## src/rtl/sub_result_display_pkg.sv

```systemverilog
// Shared definitions for the subtract-result display slice: FSM states and
// 7-segment glyph constants, bit order {g,f,e,d,c,b,a}, active-high.
package sub_result_display_pkg;

    typedef enum logic [1:0] {
        S_IDLE,
        S_WAIT,
        S_CORRECT,
        S_SHOW
    } state_t;

    localparam logic [6:0] GLYPH_0     = 7'h3F;
    localparam logic [6:0] GLYPH_1     = 7'h06;
    localparam logic [6:0] GLYPH_2     = 7'h5B;
    localparam logic [6:0] GLYPH_3     = 7'h4F;
    localparam logic [6:0] GLYPH_4     = 7'h66;
    localparam logic [6:0] GLYPH_5     = 7'h6D;
    localparam logic [6:0] GLYPH_6     = 7'h7D;
    localparam logic [6:0] GLYPH_7     = 7'h07;
    localparam logic [6:0] GLYPH_8     = 7'h7F;
    localparam logic [6:0] GLYPH_9     = 7'h6F;
    localparam logic [6:0] GLYPH_A     = 7'h77;
    localparam logic [6:0] GLYPH_B     = 7'h7C;
    localparam logic [6:0] GLYPH_C     = 7'h39;
    localparam logic [6:0] GLYPH_D     = 7'h5E;
    localparam logic [6:0] GLYPH_E     = 7'h79;
    localparam logic [6:0] GLYPH_F     = 7'h71;
    localparam logic [6:0] GLYPH_MINUS = 7'h40;
    localparam logic [6:0] GLYPH_BLANK = 7'h00;

endpackage

```

## src/rtl/sub_result_display_seg7.sv

```systemverilog
// seg7_hex_decoder: 4-bit value to active-high 7-segment hex glyph, combinational.
module seg7_hex_decoder
    import sub_result_display_pkg::*;
(
    input  logic [3:0] value,
    output logic [6:0] glyph
);

    // Hex lookup table.
    always_comb begin
        glyph = GLYPH_BLANK;
        case (value)
            4'h0: glyph = GLYPH_0;
            4'h1: glyph = GLYPH_1;
            4'h2: glyph = GLYPH_2;
            4'h3: glyph = GLYPH_3;
            4'h4: glyph = GLYPH_4;
            4'h5: glyph = GLYPH_5;
            4'h6: glyph = GLYPH_6;
            4'h7: glyph = GLYPH_7;
            4'h8: glyph = GLYPH_8;
            4'h9: glyph = GLYPH_9;
            4'hA: glyph = GLYPH_A;
            4'hB: glyph = GLYPH_B;
            4'hC: glyph = GLYPH_C;
            4'hD: glyph = GLYPH_D;
            4'hE: glyph = GLYPH_E;
            4'hF: glyph = GLYPH_F;
            default: glyph = GLYPH_BLANK;
        endcase
    end

endmodule

```

## src/rtl/sub_result_display.sv

```systemverilog
// sub_result_display: corrects ones'-complement subtract output into
// sign+magnitude, holds it, and drives a 2-digit multiplexed 7-seg display.
// Build option: SEG_ACTIVE_LOW_EN inverts seg/an for common-anode boards.
module sub_result_display
    import sub_result_display_pkg::*;
#(
    parameter int WIDTH        = 4,
    parameter int TIMEOUT      = 15,
    parameter int REFRESH_LOG2 = 4
) (
    input  logic             clk,
    input  logic             rst,
    input  logic             start,
    input  logic             done,
    input  logic [WIDTH-1:0] sum,
    input  logic             co,
    output logic [WIDTH-1:0] result,
    output logic             neg,
    output logic             valid,
    output logic             busy,
    output logic             timeout_err,
    output logic [6:0]       seg,
    output logic [1:0]       an
);

    localparam int CNT_W = $clog2(TIMEOUT);

`ifdef SEG_ACTIVE_LOW_EN
    localparam logic [6:0] SEG_POL = '1;
    localparam logic [1:0] AN_POL  = '1;
`else
    localparam logic [6:0] SEG_POL = '0;
    localparam logic [1:0] AN_POL  = '0;
`endif

    state_t             state, state_next;
    logic [CNT_W-1:0]   wait_cnt, wait_cnt_next;
    logic [WIDTH-1:0]   raw_sum, raw_sum_next;
    logic               raw_co, raw_co_next;
    logic [WIDTH-1:0]   result_next;
    logic               neg_next;
    logic               terr_next;
    logic [WIDTH-1:0]   inv_sum;

    logic [REFRESH_LOG2-1:0] refresh_cnt;
    logic                    digit_sel;
    logic [6:0]              mag_glyph;
    logic [6:0]              seg_raw;
    logic [1:0]              an_raw;

    assign inv_sum = ~raw_sum;
    assign busy    = (state == S_WAIT) || (state == S_CORRECT);
    assign valid   = (state == S_SHOW);

    // State and datapath registers.
    always_ff @(posedge clk or negedge rst) begin
        if (!rst) begin
            state       <= S_IDLE;
            wait_cnt    <= '0;
            raw_sum     <= '0;
            raw_co      <= 1'b0;
            result      <= '0;
            neg         <= 1'b0;
            timeout_err <= 1'b0;
        end else begin
            state       <= state_next;
            wait_cnt    <= wait_cnt_next;
            raw_sum     <= raw_sum_next;
            raw_co      <= raw_co_next;
            result      <= result_next;
            neg         <= neg_next;
            timeout_err <= terr_next;
        end
    end

    // Next-state, capture, timeout and end-around-carry correction.
    always_comb begin
        state_next    = state;
        wait_cnt_next = wait_cnt;
        raw_sum_next  = raw_sum;
        raw_co_next   = raw_co;
        result_next   = result;
        neg_next      = neg;
        terr_next     = timeout_err;
        case (state)
            S_IDLE: begin
                if (start) begin
                    state_next    = S_WAIT;
                    terr_next     = 1'b0;
                    wait_cnt_next = '0;
                end
            end
            S_WAIT: begin
                if (done) begin
                    raw_sum_next = sum;
                    raw_co_next  = co;
                    state_next   = S_CORRECT;
                end else if (wait_cnt == CNT_W'(TIMEOUT - 1)) begin
                    terr_next  = 1'b1;
                    state_next = S_IDLE;
                end else begin
                    wait_cnt_next = wait_cnt + CNT_W'(1);
                end
            end
            S_CORRECT: begin
                if (raw_co) begin
                    result_next = raw_sum + WIDTH'(1);
                    neg_next    = 1'b0;
                end else begin
                    // A zero magnitude is reported as positive.
                    result_next = inv_sum;
                    neg_next    = |inv_sum;
                end
                state_next = S_SHOW;
            end
            S_SHOW: begin
                if (start) begin
                    state_next    = S_WAIT;
                    wait_cnt_next = '0;
                end
            end
            default: state_next = S_IDLE;
        endcase
    end

    // Free-running refresh counter; digit select toggles on each wrap.
    always_ff @(posedge clk or negedge rst) begin
        if (!rst) begin
            refresh_cnt <= '0;
            digit_sel   <= 1'b0;
        end else begin
            refresh_cnt <= refresh_cnt + REFRESH_LOG2'(1);
            if (&refresh_cnt) begin
                digit_sel <= ~digit_sel;
            end
        end
    end

    seg7_hex_decoder u_dec (
        .value (4'(result)),
        .glyph (mag_glyph)
    );

    // Select the glyph for the active digit (active-high form).
    always_comb begin
        seg_raw = GLYPH_BLANK;
        an_raw  = 2'b01;
        if (!digit_sel) begin
            an_raw = 2'b01;
            if (valid) begin
                seg_raw = mag_glyph;
            end else if (timeout_err) begin
                seg_raw = GLYPH_E;
            end
        end else begin
            an_raw = 2'b10;
            if (valid && neg) begin
                seg_raw = GLYPH_MINUS;
            end
        end
    end

    // Display output register; board polarity is applied only here.
    always_ff @(posedge clk or negedge rst) begin
        if (!rst) begin
            seg <= GLYPH_BLANK ^ SEG_POL;
            an  <= 2'b01 ^ AN_POL;
        end else begin
            seg <= seg_raw ^ SEG_POL;
            an  <= an_raw ^ AN_POL;
        end
    end

endmodule

```

## config.mk

```make
export PLATFORM = ihp-sg13g2
export DESIGN_NAME = sub_result_display
export DESIGN_NICKNAME = d
export VERILOG_FILES = /design/src/rtl/sub_result_display_pkg.sv /design/src/rtl/sub_result_display_seg7.sv /design/src/rtl/sub_result_display.sv
export SDC_FILE = /design/constraint.sdc
export NUM_CORES = 1
export LEC_CHECK = 0
export ABC_AREA = 1
export BUFFER_PORTS_ARGS = -buffer_cell sg13g2_buf_2
export CAP_MARGIN = 20
export CORE_ASPECT_RATIO = 0.9
export CORE_MARGIN = 30
export CORE_UTILIZATION = 40
export DETAILED_ROUTE_END_ITERATION = 12
export HOLD_SLACK_MARGIN = 0.03
export PLACE_DENSITY = 0.6
export SLEW_MARGIN = 20
export SYNTH_ARGS = -nofsm -noshare
export SYNTH_HDL_FRONTEND = slang
export SYNTH_SLANG_ARGS = --single-unit
export TNS_END_PERCENT = 100
```

## constraint.sdc

```tcl
create_clock -name clk -period 0.9 [get_ports clk]
set_clock_uncertainty 0.15 [all_clocks]
set_input_delay 0.045 -clock clk [delete_from_list [all_inputs] [get_ports clk]]
set_output_delay 0.045 -clock clk [all_outputs]
set_load 0.005 [all_outputs]
```

## ihp-sg13g2_excerpts/config.mk

```make
# From ihp-sg13g2/config.mk (excerpt)
# A value set with ?= is a default, which the design's own settings replace.
export DONT_USE_CELLS += \
sg13g2_lgcp_1 \
sg13g2_sighold \
sg13g2_slgcp_1 \
sg13g2_dfrbp_2
export IO_PLACER_V ?= Metal2
export IO_PLACER_H ?= Metal3
export CORE_MARGIN ?= 17.5
export PLACE_DENSITY ?= 0.65
export MIN_ROUTING_LAYER    ?= Metal2
export MAX_ROUTING_LAYER    ?= Metal5
```

## ihp-sg13g2_excerpts/tech.lef

```lef
# From ihp-sg13g2/lef/sg13g2_tech.lef (excerpt)
LAYER Metal2
  TYPE ROUTING ;
  DIRECTION VERTICAL ;
  PITCH 0.48 ;
  WIDTH 0.20 ;
END Metal2
LAYER Metal3
  TYPE ROUTING ;
  DIRECTION HORIZONTAL ;
  PITCH 0.42 ;
  WIDTH 0.20 ;
END Metal3
LAYER Metal4
  TYPE ROUTING ;
  DIRECTION VERTICAL ;
  PITCH 0.48 ;
  WIDTH 0.20 ;
END Metal4
LAYER Metal5
  TYPE ROUTING ;
  DIRECTION HORIZONTAL ;
  PITCH 0.42 ;
  WIDTH 0.20 ;
END Metal5
# From ihp-sg13g2/lef/sg13g2_stdcell.lef (excerpt)
SITE CoreSite
  CLASS CORE ;
  SIZE 0.48 BY 3.78 ;
END CoreSite
```

## ihp-sg13g2_excerpts/setRC.tcl

```tcl
# From ihp-sg13g2/setRC.tcl (excerpt)
# kohm/um and pF/um, for estimates until the routed wires are extracted.
set_layer_rc -layer Metal2 -resistance 2.53519E-03 -capacitance 1.69121E-04
set_layer_rc -layer Metal3 -resistance 1.54329E-03 -capacitance 1.82832E-04
set_layer_rc -layer Metal4 -resistance 6.31424E-04 -capacitance 1.66454E-04
set_layer_rc -layer Metal5 -resistance 6.84051E-04 -capacitance 8.57431E-05
set_wire_rc -signal -resistance 2.07259E-03 -capacitance 1.73072E-04
set_wire_rc -clock -resistance 2.48603E-03 -capacitance 1.44812E-04
```

## ihp-sg13g2_excerpts/cells.lib

```liberty
/* An excerpt, not the whole library; the values are those that the flow read. Cells: for some kinds
   of gate, the type with the most instances after synthesis (run 1). Some cells of the worst setup
   path after layout (run 1) are included. Some of that path's arcs have their delay table, in full.
   Of an arc's conditions, only those that set its delay on the path are kept. Further tables are
   examples, with their first few index points only. Everything else is left out. */
/* ihp-sg13g2/lib/sg13g2_stdcell_typ_1p20V_25C.lib */
library (sg13g2_stdcell_typ_1p20V_25C) {
  delay_model : table_lookup;
  capacitive_load_unit (1,pf);
  leakage_power_unit : "1pW";
  time_unit : "1ns";
  voltage_unit : "1V";
  nom_temperature : 25;
  nom_voltage : 1.2;
  operating_conditions (sg13g2_stdcell_typ_1p20V_25C) {
    process : 1;
    temperature : 25;
    voltage : 1.2;
  }
  power_lut_template (POWER_7x7ds1) {
    variable_1 : input_transition_time;
    variable_2 : total_output_net_capacitance;
  }
  lu_table_template (TIMING_DELAY_7x7ds1) {
    variable_1 : input_net_transition;
    variable_2 : total_output_net_capacitance;
  }
  power_lut_template (passive_POWER_7x1ds1) {
    variable_1 : input_transition_time;
  }
  cell (sg13g2_a21oi_1) {
    area : 9.072;
    pin (Y) {
      direction : "output";
      function : "!((A1*A2)+B1)";
      max_capacitance : 0.3;
      timing () {
        related_pin : "B1";
        timing_sense : negative_unate;
        timing_type : combinational;
        when : "(A1 * !A2)";
        cell_rise (TIMING_DELAY_7x7ds1) {
          index_1 ("0.0186, 0.0966, 0.174, 0.3294, 0.6408, 1.263, 2.5074");
          index_2 ("0.001, 0.0234, 0.039, 0.0648, 0.108, 0.18, 0.3");
          values ( \
            "0.0442518, 0.177882, 0.26846, 0.41776, 0.667508, 1.08338, 1.7764", \
            "0.0714742, 0.213119, 0.303945, 0.453705, 0.703854, 1.11994, 1.81422", \
            "0.0880628, 0.246723, 0.338496, 0.488213, 0.738568, 1.15557, 1.84807", \
            "0.110441, 0.306734, 0.407092, 0.56081, 0.811394, 1.22783, 1.92065", \
            "0.141166, 0.397947, 0.520893, 0.695059, 0.958079, 1.3774, 2.0701", \
            "0.181362, 0.523613, 0.681658, 0.900786, 1.2082, 1.66193, 2.36418", \
            "0.233712, 0.687653, 0.901985, 1.1898, 1.58521, 2.13159, 2.91669" \
          );
        }
      }
    }
    pin (A1) {
      direction : "input";
      capacitance : 0.00301392;
    }
    pin (A2) {
      direction : "input";
      capacitance : 0.00304949;
    }
    pin (B1) {
      direction : "input";
      capacitance : 0.00287829;
    }
  }
  cell (sg13g2_buf_1) {
    area : 7.2576;
    pin (X) {
      direction : "output";
      function : "A";
      max_capacitance : 0.3;
      timing () {
        related_pin : "A";
        timing_sense : positive_unate;
        timing_type : combinational;
        cell_fall (TIMING_DELAY_7x7ds1) {
          index_1 ("0.0186, 0.0966, 0.174, 0.3294, 0.6408, 1.263, 2.5074");
          index_2 ("0.001, 0.0234, 0.039, 0.0648, 0.108, 0.18, 0.3");
          values ( \
            "0.0526983, 0.107891, 0.142774, 0.200168, 0.296146, 0.455843, 0.722237", \
            "0.0854813, 0.142136, 0.177085, 0.234525, 0.330515, 0.491617, 0.756459", \
            "0.105421, 0.163464, 0.198522, 0.256115, 0.352066, 0.511884, 0.778005", \
            "0.132725, 0.194589, 0.229552, 0.287209, 0.383192, 0.54323, 0.809102", \
            "0.16867, 0.237272, 0.27227, 0.32979, 0.425438, 0.585066, 0.851331", \
            "0.212305, 0.292907, 0.329177, 0.387075, 0.482603, 0.641712, 0.908017", \
            "0.262584, 0.362418, 0.402889, 0.463657, 0.559591, 0.719389, 0.985341" \
          );
        }
      }
    }
    pin (A) {
      direction : "input";
      capacitance : 0.00226339;
    }
  }
  cell (sg13g2_dfrbpq_1) {
    area : 48.9888;
    cell_leakage_power : 510.516;
    pin (Q) {
      direction : "output";
      function : "IQ";
      max_capacitance : 0.3;
    }
    pin (CLK) {
      direction : "input";
      capacitance : 0.00276968;
      internal_power () {
        rise_power (passive_POWER_7x1ds1) {
          index_1 ("0.0186, 0.0966, 0.174");
          values ( \
            "0.0110468, 0.0106605, 0.0106869" \
          );
        }
      }
    }
    pin (D) {
      direction : "input";
      capacitance : 0.00141962;
    }
    pin (RESET_B) {
      direction : "input";
      capacitance : 0.00508666;
    }
    ff (IQ,IQN) {
      clear : "RESET_B'";
      clocked_on : "CLK";
      next_state : "D";
    }
  }
  cell (sg13g2_dfrbpq_2) {
    area : 50.8032;
    pin (Q) {
      direction : "output";
      function : "IQ";
      max_capacitance : 0.6;
      timing () {
        related_pin : "CLK";
        timing_sense : non_unate;
        timing_type : rising_edge;
        cell_fall (TIMING_DELAY_7x7ds1) {
          index_1 ("0.0186, 0.0966, 0.174, 0.3294, 0.6408, 1.263, 2.5074");
          index_2 ("0.001, 0.0468, 0.078, 0.1296, 0.216, 0.36, 0.6");
          values ( \
            "0.166796, 0.229169, 0.264228, 0.321604, 0.417295, 0.576601, 0.841756", \
            "0.204373, 0.266674, 0.301771, 0.359087, 0.454836, 0.614001, 0.879566", \
            "0.229688, 0.291984, 0.327085, 0.384473, 0.480137, 0.639458, 0.904642", \
            "0.266348, 0.328652, 0.363775, 0.42114, 0.516847, 0.676008, 0.941281", \
            "0.317347, 0.379652, 0.414753, 0.472102, 0.567793, 0.727, 0.992259", \
            "0.386113, 0.448498, 0.483598, 0.540978, 0.636648, 0.795895, 1.06114", \
            "0.47277, 0.535037, 0.570129, 0.627507, 0.723248, 0.882508, 1.14765" \
          );
        }
      }
    }
    pin (CLK) {
      direction : "input";
      capacitance : 0.00277906;
    }
    pin (D) {
      direction : "input";
      capacitance : 0.00142328;
    }
    pin (RESET_B) {
      direction : "input";
      capacitance : 0.00513072;
    }
    ff (IQ,IQN) {
      clear : "RESET_B'";
      clocked_on : "CLK";
      next_state : "D";
    }
  }
  cell (sg13g2_inv_1) {
    area : 5.4432;
    cell_leakage_power : 63.0032;
    pin (Y) {
      direction : "output";
      function : "!(A)";
      max_capacitance : 0.3;
    }
    pin (A) {
      direction : "input";
      capacitance : 0.00286745;
    }
  }
  cell (sg13g2_nand2_1) {
    area : 7.2576;
    cell_leakage_power : 81.2456;
    pin (Y) {
      direction : "output";
      function : "!(A*B)";
      max_capacitance : 0.3;
      internal_power () {
        related_pin : "B";
        rise_power (POWER_7x7ds1) {
          index_1 ("0.0186, 0.0966");
          index_2 ("0.001, 0.0234");
          values ( \
            "0.00191815, 0.00206323", \
            "0.00176814, 0.00192937" \
          );
        }
      }
    }
    pin (A) {
      direction : "input";
      capacitance : 0.00288593;
    }
    pin (B) {
      direction : "input";
      capacitance : 0.00297812;
    }
  }
}
```

======== The excerpt's cells in the synthesized netlist (run 1) ========
instances and area
  cell                           number  area (um2)
  nand2_1                        41      297.6
  dfrbpq_1                       31      1518.7
  inv_1                          22      119.8
  a21oi_1                        12      108.9
  types not in the excerpt (14)  67      662.2
  total                          173     2707.0

======== Slew, load and delay along the final worst setup path (run 1) ========
Loads are pin plus wire capacitance. Wire resistance can move a delay away from a plain table lookup.
start of the path
  path type ............................... flip-flop to flip-flop
  launch clock arrival .................... 0.2148 ns
arc by arc
  cell      timing arc  edges         wire delay to the input (ns)  input slew (ns)  fanout  load (pF)  cell delay (ns)
  dfrbpq_2  CLK -> Q    rise -> fall  0.0000                        0.0360           3       0.0132     0.1918
  buf_2     A -> X      fall -> fall  0.0001                        0.0335           2       0.0094     0.0793
  xnor2_1   A -> Y      fall -> fall  0.0000                        0.0275           2       0.0065     0.0990
  nand2_1   A -> Y      fall -> rise  0.0000                        0.0573           2       0.0110     0.0667
  nand2_2   A -> Y      rise -> fall  0.0001                        0.0593           4       0.0190     0.0823
  buf_1     A -> X      fall -> fall  0.0002                        0.0717           1       0.0070     0.0901
  buf_1     A -> X      fall -> fall  0.0001                        0.0322           1       0.0055     0.0696
  a21oi_1   B1 -> Y     fall -> rise  0.0000                        0.0270           1       0.0027     0.0572
end of the path
  data arrival time ....................... 0.9515 ns
  required time ........................... 0.8443 ns
  slack ................................... -0.1071 ns

==> flow_metrics.tcl, run 1 <==
set metrics [dict create \
    slew_viol_final 0 \
    critical_path_arrival_ns 0.95 \
    maxCapViolCount 0 \
    p_sw_share_pct 28.3 \
    cts_sinks 31 \
    min_path_type "register to register" \
    antenna_found_initial 0 \
    num_vias 1335 \
    numPortBuffers 25 \
    clk_path_buf_depth 2 \
    gp_congestion 0.499 \
    die_w_um 147 \
    post_drt_wl_per_cell_um 19.2 \
    insertion_delay_ns 0.22 \
    vias_per_cell 5.10 \
    ys_seq_area_share_pct 56.1 \
    synth_cells 173 \
    p_per_area_nw_per_um2 1370 \
    drt-total-wl_um 5040 \
    setup_viol 20 \
    start_util_pct 41.4 \
    start_kind "register" \
    drive_above_1_share_pct 29.0 \
    die-area_sq_um 20300 \
    yosysWarnings 1 \
    ant_nets 0 \
    grt_overflow_total 0 \
    rsz0062_at_grt "yes" \
    drv_fanout 0 \
    power_w 0.00498 \
    grt_max_degree 9 \
    syn_area_sq_um 2710 \
    ys_ff_latch 31 \
    cts_buffers 9 \
    drtIter0Drc 54 \
    clk_pin_slew_ns 0.04 \
    syn2layout_area_growth_pct 34.6 \
    p_comb_share_pct 34.6 \
    track_usage_pct 3.48 \
    ys_types 18 \
    status "finished, violations left" \
    hold_ws_ns 0.109 \
    p_int_w 0.00357 \
    peakVddDrop_mv 7.65 \
    grt_pass1_vias 1386 \
    failed_checks "setup timing" \
    antennaDiodeCount 0 \
    core_region_area_sq_um 6530 \
    dpl.cell_count 232 \
    power.net_switching_w 0.00141 \
    cts_tree "done" \
    finalHoldViolations 0 \
    critical_path_class "register to register" \
    pwr-share-clk_pct 15.0 \
    dr.pass1.iters 4 \
    h-tree-depth 3 \
    dp_hpwl_um 3830 \
    dieHeight_um 138 \
    setup_ws_ns -0.107 \
    power.leakage_nw 201 \
    cts_root_buffer "buf_4" \
    timing.fmax_mhz 993 \
    fin_crit_ns 1.01 \
    finalNonFillerCells 262 \
    crit_required_ns 0.84 \
    num_rows 20 \
    min_period_over_period_pct 112 \
    num-nets-final 267 \
    endpoint_kind "register" \
    ioPinCount 26 \
    max-slew-margin-rel_pct 93.0 \
    syn_avg_cell_area_sq_um 15.6 \
    grt_first_pass_wirelength_um 7980 \
    drc 0 \
    num_tap_cells 0 \
    p_seq_share_pct 50.3 \
    syn-num-nets 182 \
    worst-path-max-fanout 4 \
    tightestPinTransition_ns 0.176 \
]
sequential cells by signal, indices dropped and copies added, names as in the netlist:
| name | flops |
|---|---|
| raw_co | 1 |
| seg | 7 |
| result | 4 |
| wait_cnt | 4 |
| timeout_err | 1 |
| state | 2 |
| refresh_cnt | 4 |
| neg | 1 |
| raw_sum | 4 |
| an | 2 |
| digit_sel | 1 |
synthesized netlist by cell type:
cell / number / area share (%)
dfrbpq_1: 31 / 56
nor2_1: 14 / 3.8
nor2_2: 4 / 1.6
inv_2: 3 / 0.80
xnor2_1: 7 / 3.8
a221oi_1: 1 / 0.54
o21ai_1: 11 / 3.7
nand2_2: 2 / 0.80
xor2_1: 1 / 0.54
nor2b_1: 2 / 0.67
nor3_1: 4 / 1.3
nand3_1: 14 / 4.7
inv_1: 22 / 4.4
nand2b_2: 1 / 0.54
mux2_1: 2 / 1.3
a21oi_1: 12 / 4.0
a22oi_1: 1 / 0.40
nand2_1: 41 / 11
power groups by stage:
stage                     logic [W]  registers [W]  clock network [W]
final                       0.00172        0.00251           0.000749
after CTS                   0.00152        0.00249           0.000777
after global routing        0.00193        0.00254           0.000836
after detailed placement    0.00146        0.00251                  0
after global placement      0.00143        0.00250                  0
after floorplan            0.000814        0.00252                  0
final cells by class:
class,instances,area [sq um]
Clock buffer,14,167
Multi-Input combinational cell,117,1110
Sequential cell,31,1530
Timing Repair Buffer,74,688
Fill cell,378,2890
Clock inverter,1,5.44
Inverter,25,149
metrics by stage:
step / worst slack [ns] / util, % / setup TNS, ns / area, sq um
6_report: -0.107 / 55.8 / -0.974 / 3640
5_1_grt: -0.163 / 55.8 / -2.24 / 3640
4_1_cts: -0.0856 / 53.8 / -0.798 / 3520
3_5_place_dp: -0.0980 / 48.9 / -0.841 / 3190
3_3_place_gp: -0.0555 / 48.9 / -0.550 / 3190
2_1_floorplan: -0.0814 / - / -0.325 / 2710
routing by layer:
layer,track usage [%],vias up,wire length (um)
Metal1,-,749,-
Metal2,8.41,565,2690
Metal3,5.73,21,2230
Metal4,0.0878,0,124
Metal5,0,-,0
kinds of logic (layout without fill, tap and decap cells):
group | after synthesis | count (layout) | share of synthesized area [%]
DFF | 31 | 31 | 56.1
AOI/OAI and AO/OA | 25 | 25 | 8.64
xor gates and xnor gates | 8 | 8 | 4.29
muxes | 2 | 2 | 1.34
and+or+nand+nor | 82 | 82 | 24.4
buffers and inverters | 25 | 114 | 5.23
worst paths after layout:
check	start	to	slack, ns	cells past startpoint
min in group asynchronous	rst	refresh_cnt[3]$_DFF_PN0_	0.27	2
min	digit_sel$_DFFE_PN0P_	an[1]$_DFF_PN0_	0.11	0
max reg2reg	state[0]$_DFFE_PN0P_	state[1]$_DFFE_PN0P_	-0.11	7
max	state[0]$_DFFE_PN0P_	state[1]$_DFFE_PN0P_	-0.11	7
max in group asynchronous	rst	seg[3]$_DFF_PN0_	0.08	3
min reg2reg	digit_sel$_DFFE_PN0P_	an[1]$_DFF_PN0_	0.11	0
cells in the final DEF, fill, tap and decap left out:
cell / n
nand2_2: 7
nand2b_2: 1
mux2_1: 2
buf_1: 36
nor2_2: 7
nand2_1: 36
xor2_1: 1
o21ai_1: 11
a22oi_1: 1
inv_2: 7
dfrbpq_1: 26
buf_4: 9
nor2b_1: 2
nor3_1: 2
xnor2_1: 7
a221oi_1: 1
a21oi_1: 9
buf_8: 1
nor2_1: 11
dlygate4sd3_1: 8
nand3_1: 14
dfrbpq_2: 5
a21oi_2: 3
nor3_2: 2
buf_2: 34
inv_1: 19
worst max-delay path, cell delays in order, from the launching register on:
cell      delay, ns
dfrbpq_2       0.19
buf_2          0.08
xnor2_1        0.10
nand2_1        0.07
nand2_2        0.08
buf_1          0.09
buf_1          0.07
a21oi_1        0.06
repair_timing:
| action | 4_1_cts | 5_1_grt |
|---|---|---|
| pin swaps | 6 | 2 |
| hold endpoints to repair | 16 | 0 |
| endpoints found under the setup margin | 23 | 36 |
| hold buffers | 8 | 0 |
| resized for setup | 6 | 21 |
| setup buffers | 1 | 6 |
Note: power is estimated with default switching activity, not from simulation.
==> inputs of run 2 (changes only) <==
CTS_BUF_LIST = sg13g2_buf_8   (was unset)
==> run 2 against run 1 <==
The flow still finishes with violations (setup timing). Core utilization is 1.0 points higher. Die area stayed put. Non-clock buffer count is 1 higher. Maximum frequency is 0.59% lower. Setup slack worse by 0.0060 ns. Count of clock-buffer cells in the layout is 5 lower. Register-to-register slack hardly changed. Via count is 0.52% higher. Cell count is 0.38% higher. Critical path depth is 1 higher. Sequential cell count stayed put. Sequential share of layout area is 0.76 points lower. Largest power group unchanged. Highest routed layer unchanged.
==> flow_metrics.tcl, run 2 (synthesized netlist as in run 1, its figures left out) <==
set metrics [dict create \
    metal2_length_um 2870 \
    power_w 0.00536 \
    finalHoldViolations 0 \
    critical_path_class "register to register" \
    slew_viol_final 0 \
    grt_first_pass_wirelength_um 8290 \
    start_util_pct 41.4 \
    p_per_area_nw_per_um2 1450 \
    maxCapViolCount 0 \
    core_region_area_sq_um 6530 \
    clk_path_buf_depth 2 \
    dr.pass1.iters 4 \
    num_tap_cells 0 \
    endpoint_kind "register" \
    syn2layout_area_growth_pct 37.1 \
    worst-path-max-fanout 5 \
    num_vias 1342 \
    timing.fmax_mhz 987 \
    die_w_um 147 \
    min_period_over_period_pct 113 \
    num-nets-final 268 \
    gp_congestion 0.499 \
    fin_crit_ns 1.01 \
    insertion_delay_ns 0.17 \
    grtUsagemetal2_pct 8.94 \
    regMostFlops "seg" \
    wl_metal4_um 34 \
    clk_pin_slew_ns 0.02 \
    setup_ws_ns -0.113 \
    start_kind "register" \
    drc 0 \
    grt_max_degree 9 \
    numPortBuffers 25 \
    use_metal3_pct 5.92 \
    drtIter0Drc 42 \
    failed_checks "setup timing" \
    critical_path_arrival_ns 0.91 \
    final_cell_mix "36 x nand2_1, 34 x buf_1, 31 x buf_2" \
    post_drt_wl_per_cell_um 19.7 \
    cts_root_buffer "buf_8" \
    vias_per_cell 5.10 \
    min_path_type "input pin to async pin" \
    drt-total-wl_um 5180 \
    h-tree-depth 3 \
    layout_commonest_cell "nand2_1" \
    drive_above_1_share_pct 26.6 \
    grt_overflow_total 0 \
    setup_viol 16 \
    tightestPinTransition_ns 0.224 \
    crit_required_ns 0.80 \
    power.leakage_nw 202 \
    cts_buffers 9 \
    antenna_found_initial 0 \
    cts_tree "done" \
    drv_fanout 0 \
    ioPinCount 26 \
    num_rows 20 \
    tns_ns -0.997 \
    grt_pass1_vias 1419 \
    cts_sinks 31 \
    busiest_layer "Metal2" \
    max-slew-margin-rel_pct 91.1 \
    peakVddDrop_mv 9.61 \
    status "finished, violations left" \
    final_core_util_pct 56.8 \
    rsz0062_at_grt "yes" \
    die-area_sq_um 20300 \
    track_usage_pct 3.64 \
    largest_reg_flops 7 \
    use_metal4_pct 0 \
    dp_hpwl_um 3830 \
    ant_nets 0 \
    antennaDiodeCount 0 \
    dieHeight_um 138 \
    wl_metal3_um 2280 \
]
-- run 2: worst max-delay path: stages, from the launching register on --
cell,delay (ns)
dfrbpq_2,0.19
inv_2,0.03
nor2_2,0.12
nand2b_2,0.08
nor2_2,0.11
inv_2,0.06
nand2_2,0.06
nand2_1,0.05
nand2_1,0.04
-- run 2: layout make-up --
type	count	area (sq um)
fill	361	2820
sequential	31	1530
multi-input combinational	117	1090
timing repair buffer	75	699
clock buffer	9	212
inverter	25	149
clock inverter	6	32.7
-- run 2: power by group --
part	internal (W)	switching (W)	total, W
registers	0.00233	0.000187	0.00251
logic	0.000802	0.000891	0.00169
clock network	0.000752	0.000406	0.00116
-- run 2: final timing paths --
kind / from / end / slack (ns) / cells after the start
max in group asynchronous: rst / refresh_cnt[3]$_DFF_PN0_ / 0.23 / 2
max: state[0]$_DFFE_PN0P_ / wait_cnt[3]$_DFFE_PN0P_ / -0.11 / 8
min in group clk: done / raw_sum[3]$_DFFE_PN0P_ / 0.06 / 5
max reg2reg: state[0]$_DFFE_PN0P_ / wait_cnt[3]$_DFFE_PN0P_ / -0.11 / 8
min: rst / timeout_err$_DFFE_PN0P_ / 0.05 / 2
min reg2reg: digit_sel$_DFFE_PN0P_ / an[1]$_DFF_PN0_ / 0.11 / 0
-- run 2: metal layers --
metal	vias up	share of wire, %
Metal3	11	44
Metal4	0	0.66
Metal2	581	55
Metal1	750	-
Metal5	-	0
-- run 2: what timing repair did --
action / CTS / global route
endpoints found under the hold margin: 10 / 0
setup buffers: 2 / 5
pin swaps: 9 / 5
setup endpoints to repair: 23 / 26
resized for setup: 6 / 15
hold buffers: 9 / 0
-- run 2: through the flow --
stage          worst slack, ns  hold slack, ns  cell area [sq um]  cells
2_1_floorplan          -0.0814         -0.0258               2710    173
3_3_place_gp           -0.0555          0.0553               3190    232
3_5_place_dp           -0.0980          0.0619               3190    232
4_1_cts                -0.0824          0.0410               3620    258
5_1_grt                 -0.173          0.0648               3710    263
6_report                -0.113          0.0547               3710    263
==> inputs of run 3 (changes only) <==
PLACE_DENSITY = unset   (was 0.6)
==> run 3 against run 2 <==
The flow still finishes with violations (setup timing). Wire length down 4.6%. Largest cell class unchanged. Count of clock-buffer cells in the layout unchanged. Cell count decreased by 0.76%. Setup slack worse by 0.012 ns. Die area unchanged. Register-to-register slack about the same. Via count fell by 3.0%. Sequential power about the same. Total power shrank 1.5%. Core utilization rose by 0.19 points.
==> flow_metrics.tcl, run 3 (synthesized netlist as in run 1, its figures left out) <==
set metrics [dict create \
    crit_required_ns 0.80 \
    vias_per_cell 4.99 \
    tns_ns -1.36 \
    drive_above_1_share_pct 27.2 \
    drt-total-wl_um 4950 \
    status "finished, violations left" \
    min_path_type "input pin to async pin" \
    cts_tree "done" \
    drv_fanout 0 \
    timing.fmax_mhz 975 \
    setup_viol 25 \
    fin_crit_ns 1.03 \
    layout_commonest_cell "buf_1" \
    insertion_delay_ns 0.16 \
    syn2layout_area_growth_pct 37.5 \
    ioPinCount 26 \
    num_rows 20 \
    rsz0062_at_grt "yes" \
    grt_overflow_total 0 \
    final_cell_mix "33 x buf_1, 31 x nand2_1, 29 x buf_2" \
    max-slew-margin-rel_pct 92.4 \
    regMostFlops "seg" \
    post_drt_wl_per_cell_um 18.9 \
    pre_cts_slack_ns -0.0999 \
    power.leakage_nw 194 \
    drtIter0Drc 75 \
    antenna_found_initial 0 \
    die_w_um 147 \
    clk_path_buf_depth 2 \
    endpoint_kind "register" \
    antennaDiodeCount 0 \
    slew_viol_final 0 \
    num-nets-final 266 \
    peakVddDrop_mv 9.47 \
    placed_area_sq_um 3210 \
    dieHeight_um 138 \
    ant_nets 0 \
    tightestPinTransition_ns 0.191 \
    grt_max_degree 9 \
    largest_reg_flops 7 \
    core_region_area_sq_um 6530 \
    start_kind "register" \
    worst-path-max-fanout 4 \
    critical_path_arrival_ns 0.93 \
    start_util_pct 41.4 \
    grt_pass1_vias 1270 \
    maxCapViolCount 0 \
    critical_path_class "register to register" \
    dp_hpwl_um 3560 \
    num_vias 1302 \
    gp_congestion 0.509 \
    h-tree-depth 3 \
    cts_root_buffer "buf_8" \
    dr.pass1.iters 4 \
    setup_ws_ns -0.125 \
    track_usage_pct 3.43 \
    p_per_area_nw_per_um2 1420 \
    drc 0 \
    final_area_sq_um 3720 \
    grt_first_pass_wirelength_um 7690 \
    num_tap_cells 0 \
    min_period_over_period_pct 114 \
    cts_sinks 31 \
    power_w 0.00528 \
    finalHoldViolations 0 \
    numPortBuffers 25 \
    clk_pin_slew_ns 0.03 \
    cts_buffers 9 \
    die-area_sq_um 20300 \
    failed_checks "setup timing" \
]
run 3: worst paths after layout:
| path | end | slack (ns) | cells after the start | startpoint |
|---|---|---|---|---|
| setup / recovery | wait_cnt[1]$_DFFE_PN0P_ | -0.13 | 7 | state[0]$_DFFE_PN0P_ |
| min in group clk | raw_sum[3]$_DFFE_PN0P_ | 0.06 | 5 | done |
| hold reg to reg | an[1]$_DFF_PN0_ | 0.10 | 0 | digit_sel$_DFFE_PN0P_ |
| max in group asynchronous | wait_cnt[3]$_DFFE_PN0P_ | 0.25 | 2 | rst |
| hold / removal | wait_cnt[1]$_DFFE_PN0P_ | 0.05 | 2 | rst |
| setup reg to reg | wait_cnt[1]$_DFFE_PN0P_ | -0.13 | 7 | state[0]$_DFFE_PN0P_ |
run 3: critical path, cell delays in order (launching register included):
cell and delay, ns:
dfrbpq_2 0.21, inv_2 0.03, nor2_2 0.10, nand2_1 0.12, nand2_2 0.09, nand2_2 0.11
nand2_2 0.05, nand2_1 0.04
run 3: layer usage:
metal | GRT usage, % | vias to the layer above | routed length, um
Metal5 | 0 | - | 0
Metal4 | 0 | 0 | 55
Metal3 | 5.87 | 13 | 2250
Metal2 | 8.08 | 539 | 2640
Metal1 | - | 750 | -
run 3: timing repair:
item	in CTS	in global routing
resized for setup	10	11
pin swaps	6	9
hold buffers	9	0
setup buffers	2	6
endpoints found under the hold margin	10	0
setup endpoints to repair	21	24
run 3: area by class of cell:
class,instances,area [sq um]
Fill cell,388,2810
Sequential cell,31,1520
Multi-Input combinational cell,117,1110
Timing Repair Buffer,73,697
Clock buffer,9,212
Inverter,25,147
Clock inverter,6,32.7
run 3: through the flow:
stage	util (%)	hold slack, ns	std cells
global route	57.0	0.0592	261
finish	57.0	0.0508	261
CTS	55.9	0.0337	258
detailed placement	49.1	0.0613	232
floorplan	-	-0.0258	173
global placement	49.1	0.0570	232
run 3: report_power, final:
| group | switching [W] | total [W] | internal (W) |
|---|---|---|---|
| sequential | 0.000184 | 0.00250 | 0.00232 |
| combinational | 0.000880 | 0.00164 | 0.000760 |
| clock | 0.000389 | 0.00114 | 0.000751 |
| total | 0.00145 | 0.00528 | 0.00383 |
